**src/rtl/meas_pkg.sv**
```systemverilog
// rtl/meas_pkg.sv - shared types and defaults for the interval meter
package meas_pkg;

    // 180 MHz system clock
    localparam int CLK_PER_MS_DEFAULT = 180000;

    typedef enum logic {
        IDLE,
        MEASURE
    } meas_state_t;

    typedef logic [15:0] ms_t;

endpackage

```
**src/rtl/edge_sync.sv**
```systemverilog
// rtl/edge_sync.sv - input synchronizer with rising-edge detector
//
// Ports:
//   clk_in   system clock
//   rst_in   synchronous active-high reset
//   d_in     asynchronous input
//   rise_out one-cycle pulse on a synchronized rising edge
module edge_sync #(
    parameter int SYNC_STAGES = 2
) (
    input  logic clk_in,
    input  logic rst_in,
    input  logic d_in,
    output logic rise_out
);

    logic [SYNC_STAGES-1:0] r_sync;
    logic                   r_sync_d;

    always_ff @(posedge clk_in) begin
        if (rst_in) begin
            r_sync   <= '0;
            r_sync_d <= 1'b0;
        end else begin
            r_sync   <= {r_sync[SYNC_STAGES-2:0], d_in};
            r_sync_d <= r_sync[SYNC_STAGES-1];
        end
    end

    assign rise_out = r_sync[SYNC_STAGES-1] & ~r_sync_d;

endmodule

```
**src/rtl/interval_meter.sv**
```systemverilog
// rtl/interval_meter.sv - measures rise-to-rise interval of an async input in ms
//
// Ports:
//   clk_in      system clock
//   rst_in      synchronous active-high reset
//   sig_in      asynchronous measured signal
//   meas_ms     measured interval in whole ms
//   meas_valid  result available
//   meas_ready  consumer accepts the result
//   meas_ovf    interval reached MAX_MS without a closing edge
//   overrun     one-cycle pulse when an unaccepted result is overwritten
//   busy        high while measuring
module interval_meter
    import meas_pkg::*;
#(
    parameter int CLK_PER_MS  = CLK_PER_MS_DEFAULT,
    parameter int MS_W        = 16,
    parameter int MAX_MS      = 2**MS_W - 1,
    parameter int SYNC_STAGES = 2
) (
    input  logic            clk_in,
    input  logic            rst_in,
    input  logic            sig_in,
    output logic [MS_W-1:0] meas_ms,
    output logic            meas_valid,
    input  logic            meas_ready,
    output logic            meas_ovf,
    output logic            overrun,
    output logic            busy
);

    localparam int PRESC_W = $clog2(CLK_PER_MS);
    localparam logic [PRESC_W-1:0] PRESC_LAST    = PRESC_W'(CLK_PER_MS - 1);
    // The cycle on which a rise is seen is already count 0 of the new
    // interval, so the counter resumes at 1 and meas_ms = floor(cycles/CLK_PER_MS).
    localparam logic [PRESC_W-1:0] PRESC_RESTART = PRESC_W'(1);
    localparam logic [MS_W-1:0]    MS_LIMIT      = MS_W'(MAX_MS);

    meas_state_t         r_state, w_state_nxt;
    logic [PRESC_W-1:0]  r_presc, w_presc_nxt;
    logic [MS_W-1:0]     r_ms_cnt, w_ms_cnt_nxt;
    logic [MS_W-1:0]     r_meas_ms;
    logic                r_meas_valid;
    logic                r_meas_ovf;
    logic                r_overrun;

    logic                w_rise;
    logic                w_wrap;
    logic                w_load;
    logic [MS_W-1:0]     w_load_ms;
    logic                w_load_ovf;

    edge_sync #(
        .SYNC_STAGES (SYNC_STAGES)
    ) u_edge_sync (
        .clk_in   (clk_in),
        .rst_in   (rst_in),
        .d_in     (sig_in),
        .rise_out (w_rise)
    );

    assign w_wrap = (r_presc == PRESC_LAST);

    always_ff @(posedge clk_in) begin
        if (rst_in) begin
            r_state  <= IDLE;
            r_presc  <= '0;
            r_ms_cnt <= '0;
        end else begin
            r_state  <= w_state_nxt;
            r_presc  <= w_presc_nxt;
            r_ms_cnt <= w_ms_cnt_nxt;
        end
    end

    always_comb begin
        w_state_nxt  = r_state;
        w_presc_nxt  = r_presc;
        w_ms_cnt_nxt = r_ms_cnt;
        w_load       = 1'b0;
        w_load_ms    = '0;
        w_load_ovf   = 1'b0;
        case (r_state)
            IDLE: begin
                w_presc_nxt  = '0;
                w_ms_cnt_nxt = '0;
                if (w_rise) begin
                    w_state_nxt = MEASURE;
                    w_presc_nxt = PRESC_RESTART;
                end
            end
            MEASURE: begin
                // A rise beats a simultaneous wrap: report the pre-increment count.
                if (w_rise) begin
                    w_load       = 1'b1;
                    w_load_ms    = r_ms_cnt;
                    w_presc_nxt  = PRESC_RESTART;
                    w_ms_cnt_nxt = '0;
                end else if (w_wrap) begin
                    w_presc_nxt = '0;
                    if (r_ms_cnt == MS_LIMIT) begin
                        w_load       = 1'b1;
                        w_load_ms    = MS_LIMIT;
                        w_load_ovf   = 1'b1;
                        w_state_nxt  = IDLE;
                        w_ms_cnt_nxt = '0;
                    end else begin
                        w_ms_cnt_nxt = r_ms_cnt + 1'b1;
                    end
                end else begin
                    w_presc_nxt = r_presc + 1'b1;
                end
            end
            default: begin
                w_state_nxt = IDLE;
            end
        endcase
    end

    always_ff @(posedge clk_in) begin
        if (rst_in) begin
            r_meas_ms    <= '0;
            r_meas_valid <= 1'b0;
            r_meas_ovf   <= 1'b0;
            r_overrun    <= 1'b0;
        end else begin
            r_overrun <= 1'b0;
            if (w_load) begin
                r_meas_ms    <= w_load_ms;
                r_meas_ovf   <= w_load_ovf;
                r_meas_valid <= 1'b1;
                r_overrun    <= r_meas_valid & ~meas_ready;
            end else if (r_meas_valid && meas_ready) begin
                r_meas_valid <= 1'b0;
            end
        end
    end

    assign meas_ms    = r_meas_ms;
    assign meas_valid = r_meas_valid;
    assign meas_ovf   = r_meas_ovf;
    assign overrun    = r_overrun;
    assign busy       = (r_state == MEASURE);

endmodule
```
**config.mk**
```make
export PLATFORM = asap7
export DESIGN_NAME = interval_meter
export DESIGN_NICKNAME = d
export VERILOG_FILES = /design/src/rtl/meas_pkg.sv /design/src/rtl/edge_sync.sv /design/src/rtl/interval_meter.sv
export SDC_FILE = /design/constraint.sdc
export NUM_CORES = 1
export LEC_CHECK = 0
export ABC_CLOCK_PERIOD_IN_PS = 620
export BUFFER_PORTS_ARGS = -buffer_cell BUFx2_ASAP7_75t_R
export CORE_ASPECT_RATIO = 1.1
export CORE_UTILIZATION = 60
export CORNER = BC
export DETAILED_ROUTE_END_ITERATION = 10
export HOLD_SLACK_MARGIN = 8.0
export PLACE_DENSITY = 0.82
export SETUP_SLACK_MARGIN = 2.0
export SYNTH_ARGS = -nofsm -noshare
export SYNTH_HDL_FRONTEND = slang
export SYNTH_SLANG_ARGS = --single-unit
export TNS_END_PERCENT = 5
```
**constraint.sdc**
```tcl
# times in ps, capacitances in fF
create_clock -name clk_in -period 620 [get_ports clk_in]
set_clock_uncertainty 20 [all_clocks]
set_input_delay 31 -clock clk_in [delete_from_list [all_inputs] [get_ports clk_in]]
set_output_delay 31 -clock clk_in [all_outputs]
set_load 2 [all_outputs]
```
==> results.py, run 1 <==
metrics = {
    "run_status": {
        "status": "complete, no violations",
    },
    "timing": {
        "fmax_mhz": 2954,
        "rsz0062_at_grt": "false",
        "fin_setup_tns_ps": 0,
        "setup_violations": 0,
        "slew_violations": 0,
        "tightest_slew_ps": 132.6,
        "final-hold-violation-count": 0,
        "fin_hold_ws_ps": 11.27,
        "post-route-period-util_pct": 54.59,
        "max-slew-margin-rel_pct": 58.55,
        "layout_min_cycle_time_ps": 338.5,
        "postLayoutSetupSlackWorst_ps": 281.5,
    },
    "place": {
        "placed_area_um2": 37.02,
        "gp_congestion": 0.5026,
        "dp_hpwl_um": 342.5,
        "io_buffers": 23,
        "dp_worst_setup_slack_ps": 296.5,
    },
    "grt": {
        "overflow": 0,
        "grt_usage_pct": 7.236,
        "grt_max_degree": 24,
        "grt_pass1_vias": 2035,
        "grt_pass1_wl_um": 861,
    },
    "synth": {
        "synthAdderAreaFrac_pct": 0,
        "yosysTopAreaCellShare_pct": 47.48,
        "yosysUniqueCellTypes": 25,
        "syn_area_um2": 35.01,
        "synth_area_per_cell_um2": 0.1471,
        "ys_warn_count": 1,
        "ys_top_cells_by_area": "DFFHQNx1, AOI221x1, AND3x1, NAND2x1, INVx1",
        "synth-xor-area-share_pct": 3.207,
        "yosysMostFrequentCell": "DFFHQNx1",
        "synth_top_cell_by_area": "DFFHQNx1",
        "synth-seq-area-share_pct": 47.48,
        "synth_comb_area_leader": "simple AND/OR/NAND/NOR gates",
        "async_flop_share_pct": 0,
        "syn_nets": 242,
        "synth-seq-cells": 57,
        "synth_compound_area_share_pct": 16.16,
        "yosys-top-cells-count": "DFFHQNx1, INVx1, AND3x1",
        "synth_top_flop_cell": "DFFHQNx1",
        "syn_inst": 238,
        "synthSimpleGateAreaFrac_pct": 25.78,
    },
    "cts": {
        "clkTransAtPathRegs_ps": 21,
        "postCtsSetupRepairBufs": 0,
        "cts_tree": "built",
        "clockBufferDepth": 2,
        "cts_resized": 0,
        "htreeDepth": 3,
        "clock_sinks": 57,
        "cts-root-buf": "BUFx2",
        "cts_hold_buffers": 8,
        "insertion_delay_ps": 44,
        "cts_made_buffers": 9,
    },
    "worst_setup_path": {
        "path_class": "flip-flop to flip-flop",
        "start_kind": "flip-flop",
        "worstSetupEndpointType": "flip-flop",
        "arrival_ps": 354,
        "cp_max_fo": 18,
        "cp.required_ps": 635,
    },
    "drt": {
        "drc": 0,
        "wl_per_cell_um": 1.506,
        "drt-vias-per-instance": 6.503,
        "wl_m2_um": 198,
        "wl_m3_um": 247,
        "drt_iter0_markers": 43,
        "vias": 2146,
        "routed_wl_um": 497,
        "top_layer": "M5",
        "m4RoutedLength_um": 31,
        "drt_first_pass_iters": 4,
        "ant_nets": 0,
    },
    "floorplanning": {
        "start_util_pct": 61.79,
        "die_area_um2": 92.91,
        "die-height_um": 10.01,
        "row_count": 29,
        "coreArea_um2": 56.66,
        "dieWidth_um": 9.282,
        "ios": 24,
    },
    "pwr": {
        "p_per_area_nw_per_um2": 6416,
        "cellLeakagePower_uw": 0.02205,
        "peakVddDrop_mv": 1.030,
    },
    "final_layout": {
        "nets": 271,
        "drive_gt1_share_pct": 30.15,
        "area_growth_pct": 11.95,
        "stdcell_area_um2": 39.19,
        "fill_cells": 286,
        "antenna_cells": 0,
    },
    "run": {
        "cap_violations": 0,
    },
    "worst_hold_path": {
        "hold_path.class": "input pin to flip-flop",
    },
}
[cell type report]
class / instances / area [µm²] / share of cell area (%)
repair buffers: 31 / 2.260 / 5.766
inverters: 28 / 1.225 / 3.125
multi-input cells: 140 / 15.80 / 40.33
flip-flops and latches: 57 / 16.62 / 42.41
well taps: 58 / 1.691 / 4.315
clock buffers: 16 / 1.589 / 4.055
[kinds of logic after synthesis]
logic type	after synthesis
flip-flops	57
AND/OR/NAND/NOR	97
buffers and inverters	41
AO/OA/AOI/OAI	36
XOR/XNOR	7
[state kept, by name (all words and copies together), names as in the netlist]
signal	flops
meas_ovf	1
u_edge_sync.r_sync_d	1
busy	1
u_edge_sync.r_sync	2
r_ms_cnt	16
r_presc	18
meas_valid	1
overrun	1
meas_ms	16
[worst max-delay path: stages, from the launching register on]
cell	delay, ps
DFFHQNx1	56
OR4x2	44
OR5x1	54
OR4x1	34
OR2x2	22
AO21x1	63
AOI21x1	17
BUFx2	16
[where the power goes]
group | total [µW] | switching (µW) | internal, µW
sequential | 140 | 1.06 | 139
clock | 103 | 50.2 | 53.0
combinational | 8.20 | 5.25 | 2.94
[final timing paths]
| check | endpoint | cells past startpoint | slack, ps | from |
|---|---|---|---|---|
| min | busy | 3 | 11 | rst_in |
| max reg2reg | meas_valid | 7 | 282 | r_ms_cnt[0] |
| max | meas_valid | 7 | 282 | r_ms_cnt[0] |
| min reg2reg | u_edge_sync.r_sync[1] | 1 | 14 | u_edge_sync.r_sync[0] |
[layer usage]
layer | GRT usage, % | vias to the layer above
M7 | 0 | -
M6 | 0 | 0
M5 | 3.429 | 0
M4 | 2.310 | 25
M3 | 14.55 | 88
M2 | 15.05 | 1146
M1 | - | 887
[cells in the final DEF, fill, tap and decap left out, drive strengths merged]
cell     n
AO21     1
DFFHQN  57
XNOR2    1
NAND2   20
INV     28
AND2    10
OA31     1
AOI21    4
AOI221  16
OR3     14
OA21     1
OA211    4
NOR2     3
AND3    25
BUF     47
OAI21    9
OR4     14
OR5      4
OR2      6
NOR3     1
XOR2     6
[per-stage QoR]
stage	utilization (%)	total power, µW	std cells
2_1_floorplan	-	151.9	238
3_3_place_gp	65.34	153.0	306
3_5_place_dp	65.34	153.1	306
4_1_cts	69.17	252.0	330
5_1_grt	69.17	256.4	330
6_report	69.17	251.5	330
No activity file was read; power rests on OpenSTA's default activity.
==> run 2: changes to the inputs <==
- ABC_CLOCK_PERIOD_IN_PS: 620 -> 280
- CORE_UTILIZATION: 60 -> 53
- PLACE_DENSITY: 0.82 -> 0.77
- clock period: 620 -> 280 ps (I/O delays scaled with it)
==> run 2 against run 1 <==
Clock-buffer cell count unchanged. Final cell count up 6.1%. First-iteration DRC count decreased by 28%. Hold slack gained 2.2 ps. Flip-flop and latch count unchanged. Combinational power grew to 2.5 times the previous value. Sequential power rose by 120%. Critical path depth rose by 1. Worst setup slack got worse by 270 ps. Highest routed layer unchanged. Wire length down 0.80%. Cell area is 4.2% higher.
==> results.py, run 2 (same netlist as run 1, synthesis figures left out) <==
metrics = {
    "worst_setup_path": {
        "arrival_ps": 283,
        "path_class": "flip-flop to flip-flop",
        "start_kind": "flip-flop",
        "worstSetupEndpointType": "flip-flop",
        "cp.required_ps": 297,
        "cp_max_fo": 18,
    },
    "pwr": {
        "p_per_area_nw_per_um2": 14170,
        "peakVddDrop_mv": 3.752,
        "cellLeakagePower_uw": 0.02413,
        "finalPower_uw": 578.6,
    },
    "drt": {
        "m4RoutedLength_um": 28,
        "drc": 0,
        "drt-vias-per-instance": 6.217,
        "drt_iter0_markers": 31,
        "wl_m2_um": 198,
        "drt_first_pass_iters": 3,
        "routed_wl_um": 493,
        "wl_m3_um": 248,
        "ant_nets": 0,
        "vias": 2176,
        "wl_per_cell_um": 1.409,
    },
    "run": {
        "cap_violations": 0,
    },
    "final_layout": {
        "largest_register_ffs": 18,
        "antenna_cells": 0,
        "final_cell_mix": "DFFHQNx1, BUFx2, INVx1",
        "area_growth_pct": 16.62,
        "nets": 287,
        "layout.cells.most_common": "DFFHQNx1",
        "drive_gt1_share_pct": 34.03,
        "fill_cells": 344,
        "final_core_util_pct": 63.16,
        "regMostFlops": "r_presc",
    },
    "cts": {
        "insertion_delay_ps": 44,
        "cts_resized": 0,
        "cts_hold_buffers": 14,
        "clockBufferDepth": 2,
        "clock_sinks": 57,
        "cts_tree": "built",
        "cts_made_buffers": 9,
        "postCtsSetupRepairBufs": 0,
        "clkTransAtPathRegs_ps": 20,
        "htreeDepth": 3,
        "cts-root-buf": "BUFx2",
    },
    "timing": {
        "rsz0062_at_grt": "false",
        "postLayoutSetupSlackWorst_ps": 13.32,
        "setup_violations": 0,
        "fin_setup_tns_ps": 0,
        "max-slew-margin-rel_pct": 65.06,
        "slew_violations": 0,
        "fin_hold_ws_ps": 13.43,
        "tightest_slew_ps": 111.8,
        "fmax_mhz": 3750,
        "post-route-period-util_pct": 95.24,
        "layout_min_cycle_time_ps": 266.7,
        "final-hold-violation-count": 0,
    },
    "floorplanning": {
        "coreArea_um2": 64.63,
        "ios": 24,
        "dieWidth_um": 9.748,
        "start_util_pct": 54.16,
        "row_count": 31,
        "die_area_um2": 102.6,
        "die-height_um": 10.52,
    },
    "place": {
        "dp_worst_setup_slack_ps": 19.74,
        "io_buffers": 23,
        "dp_hpwl_um": 353.1,
        "gp_congestion": 0.5575,
    },
    "grt": {
        "overflow": 0,
        "grt_max_degree": 23,
        "grt_pass1_vias": 2032,
        "grt_pass1_wl_um": 861,
        "grt_usage_pct": 6.473,
    },
    "worst_hold_path": {
        "hold_path.class": "flip-flop to flip-flop",
    },
    "run_status": {
        "status": "complete, no violations",
    },
}
run 2: cell types whose count changed in the layout (fill, tap and decap cells not counted):
cell / delta
BUFx6f: +1
BUFx2: +8
BUFx12: +2
BUFx3: +9
BUFx4f: -4
run 2: final cells by class:
type / count / area [µm²] / area share, %
well taps: 62 / 1.808 / 4.429
repair buffers: 47 / 3.630 / 8.893
clock buffers: 16 / 1.735 / 4.250
flip-flops and latches: 57 / 16.62 / 40.71
multi-input cells: 140 / 15.80 / 38.71
inverters: 28 / 1.225 / 3.000
run 2: through the flow:
step / cell area [µm²] / cells
2_1_floorplan: 35.01 / 238
3_3_place_gp: 38.07 / 320
3_5_place_dp: 38.07 / 320
4_1_cts: 40.82 / 350
5_1_grt: 40.82 / 350
6_report: 40.82 / 350
run 2: path summary, 6_finish.rpt:
check                              from                     to  slack, ps  cells past startpoint
setup / recovery            r_ms_cnt[3]                overrun         13                      8
hold / removal    u_edge_sync.r_sync[0]  u_edge_sync.r_sync[1]         13                      1
setup reg to reg            r_ms_cnt[3]                overrun         13                      8
hold reg to reg   u_edge_sync.r_sync[0]  u_edge_sync.r_sync[1]         13                      1
run 2: worst max-delay path, stage by stage, from the launching register on:
cell and delay, ps:
DFFHQNx1 46, OR4x2 40, OR5x1 32, OR4x1 30, OR2x2 22, AO21x1 18, BUFx6f 18, NOR3x1 12
BUFx2 15
run 2: metal layers:
metal | global-route usage [%] | share of wire [%]
M4 | 2.227 | 5.7
M3 | 12.72 | 50
M5 | 3.235 | 3.4
M7 | 0 | 0
M2 | 13.53 | 40
M6 | 0 | 0
run 2: power by group:
part,switching (µW),internal [µW]
combinational,12.4,8.45
clock,108,140
sequential,1.88,308
total,122,456
==> run 3: changes to the inputs <==
- ABC_AREA: unset -> 1
- CORE_UTILIZATION: 53 -> 54
==> run 3 against run 2 <==
Wire length up 26%. Synthesized area grew 20%. Clock power rose by 12%. Non-clock buffer count down 5. Utilization rose by 1.7 points. Clock-buffer cell count is 2 lower. Register-to-register slack improved by 19 ps. Largest power group unchanged. Highest routed layer unchanged.
==> results.py, run 3 <==
metrics = {
    "cts": {
        "cts_tree": "built",
        "clkTransAtPathRegs_ps": 23,
        "clockBufferDepth": 2,
        "cts_made_buffers": 9,
        "htreeDepth": 3,
        "insertion_delay_ps": 45,
        "clock_sinks": 57,
        "cts-root-buf": "BUFx2",
    },
    "synth": {
        "syn_nets": 340,
        "syn_inst": 336,
        "yosysUniqueCellTypes": 25,
        "yosysMostFrequentCell": "INVx1",
        "synth_area_per_cell_um2": 0.1252,
        "async_flop_share_pct": 0,
        "synth_top_flop_cell": "DFFHQNx1",
        "synth-seq-cells": 57,
        "synth-seq-area-share_pct": 39.51,
        "synth_top_cell_by_area": "DFFHQNx1",
        "ys_warn_count": 1,
        "syn_area_um2": 42.06,
        "yosys-top-cells-count": "INVx1, DFFHQNx1, NAND2x1",
        "yosysTopAreaCellShare_pct": 39.51,
        "ys_top_cells_by_area": "DFFHQNx1, AOI21x1, NAND2x1, NOR2x1, INVx1",
    },
    "grt": {
        "grt_usage_pct": 7.084,
        "grt_max_degree": 30,
        "overflow": 0,
        "grt_pass1_wl_um": 1085,
        "grt_pass1_vias": 2619,
    },
    "place": {
        "dp_cells": 422,
        "io_buffers": 23,
        "dp_hpwl_um": 462.3,
        "gp_congestion": 0.5491,
        "dp_worst_setup_slack_ps": 40.93,
    },
    "drt": {
        "wl_m3_um": 332,
        "m4RoutedLength_um": 34,
        "routed_wl_um": 620,
        "wl_m2_um": 241,
        "wl_per_cell_um": 1.372,
        "drt-vias-per-instance": 5.874,
        "drc": 0,
        "drt_iter0_markers": 41,
        "drt_first_pass_iters": 4,
        "vias": 2655,
        "ant_nets": 0,
    },
    "worst_setup_path": {
        "arrival_ps": 273,
        "start_kind": "flip-flop",
        "path_cells": "NOR2x2, NAND2x2, NOR2x2, INVx4, NOR2x2, AND2x4, OAI21x1, BUFx3, OAI21x1, BUFx2",
        "path_class": "flip-flop to flip-flop",
        "path_buf_inv": 3,
        "path_common_cell": "NOR2x2",
        "cp.required_ps": 305,
        "max_stage_delay_ps": 56,
        "worstSetupEndpointType": "flip-flop",
        "cp_max_fo": 18,
        "cpMaxStageDelayCell": "DFFHQNx1",
        "crit_family": "simple AND/OR/NAND/NOR gates",
    },
    "final_layout": {
        "largest_register_ffs": 18,
        "fill_cells": 418,
        "antenna_cells": 0,
        "layout.cells.most_common": "INVx1",
        "stdcell_count": 452,
        "seq_area_um2": 16.62,
        "final_cell_mix": "INVx1, DFFHQNx1, BUFx2",
        "multi_input_area_um2": 22.09,
        "regMostFlops": "r_presc",
        "area_growth_pct": 15.01,
        "drive_gt1_share_pct": 23.32,
        "nets": 385,
    },
    "floorplanning": {
        "start_util_pct": 56.40,
        "row_count": 33,
        "coreArea_um2": 74.58,
        "die-height_um": 11.26,
        "ios": 24,
        "dieWidth_um": 10.42,
        "die_area_um2": 117.2,
    },
    "pwr": {
        "p_per_area_nw_per_um2": 12800,
        "swShare_pct": 22.65,
        "cellLeakagePower_uw": 0.02830,
        "p_int_uw": 478.9,
        "clkPwrFrac_pct": 44.8,
        "finalPower_uw": 619.2,
        "power_frac_seq_pct": 50.0,
        "peakVddDrop_mv": 2.997,
        "switchingPower_uw": 140.3,
        "pwr-share-comb_pct": 5.2,
    },
    "timing": {
        "tightest_slew_ps": 81.26,
        "fmax_mhz": 4034,
        "rsz0062_at_grt": "false",
        "slew_violations": 0,
        "layout_min_cycle_time_ps": 247.9,
        "post-route-period-util_pct": 88.54,
        "fin_hold_ws_ps": 11.27,
        "max-slew-margin-rel_pct": 74.61,
        "setup_violations": 0,
        "final-hold-violation-count": 0,
        "fin_setup_tns_ps": 0,
        "postLayoutSetupSlackWorst_ps": 32.10,
    },
    "worst_hold_path": {
        "hold_path.class": "input pin to flip-flop",
    },
    "run_status": {
        "status": "complete, no violations",
    },
    "run": {
        "cap_violations": 0,
    },
}
-- run 3: changes by cell type in the layout (fill, tap and decap cells not counted), moves of 6 or more --
cell / before / now
AO21x1: 1 / 20
OR3x1: 12 / 1
INVx1: 28 / 59
AOI21x1: 4 / 36
AOI221x1: 16 / 0
OAI21x1: 9 / 15
AND3x1: 25 / 18
NAND3x1: 0 / 11
NOR2x1: 3 / 36
NAND2x1: 20 / 38
OR4x1: 10 / 1
-- run 3: path summary, 6_finish.rpt --
kind	from	endpoint	slack (ps)	cells after the start
max	r_ms_cnt[0]	meas_valid	32	10
min	meas_ready	overrun	11	7
max reg2reg	r_ms_cnt[0]	meas_valid	32	10
min reg2reg	u_edge_sync.r_sync[0]	u_edge_sync.r_sync[1]	13	1
-- run 3: tightest hold or removal path: cells and delay by family --
family	cells	cell delay (ps)
buf+inv	5	57
simple gates	2	18
-- run 3: metrics by stage --
stage          utilization [%]  area (µm²)
3_5_place_dp             60.90       45.42
6_report                 64.87       48.38
3_3_place_gp             60.90       45.42
5_1_grt                  64.87       48.38
2_1_floorplan                -       42.06
4_1_cts                  64.87       48.38
-- run 3: metal layers --
layer	track usage (%)	vias to the layer above	share of wire [%]
M7	0	-	0
M6	0	0	0
M5	2.109	0	1.9
M4	2.497	19	5.5
M3	15.74	78	54
M2	13.91	1411	39
M1	-	1147	-
-- run 3: power by group through the flow --
stage	clock, µW	sequential (µW)	combinational (µW)
detailed placement	0	322	28.4
finish	278	310	32.0
global placement	0	322	28.3
global route	289	310	33.6
CTS	279	310	32.2
floorplan	0	322	23.6
-- run 3: kinds of logic (layout without fill, tap and decap cells) --
kind of cell,after synthesis,after routing,share of synthesized area (%)
XOR/XNOR,8,8,3.050
AO/OA/AOI/OAI,78,78,20.35
buffers and inverters,68,118,7.972
flip-flops,57,57,39.51
AND/OR/NAND/NOR,125,125,29.12
-- run 3: repair_timing --
| item | CTS | global route |
|---|---|---|
| hold buffers | 14 | 0 |
| gates resized for setup | 0 | 0 |
| hold endpoints to repair | 34 | 0 |
| setup buffers | 0 | 0 |
-- run 3: area by class of cell --
type | count | share of cell area (%)
Clock buffer | 14 | 3.707
Clock inverter | 2 | 0.3014
Inverter | 60 | 5.515
Multi-Input combinational cell | 211 | 45.66
Sequential cell | 57 | 34.36
Tap cell | 66 | 3.978
Timing Repair Buffer | 42 | 6.480
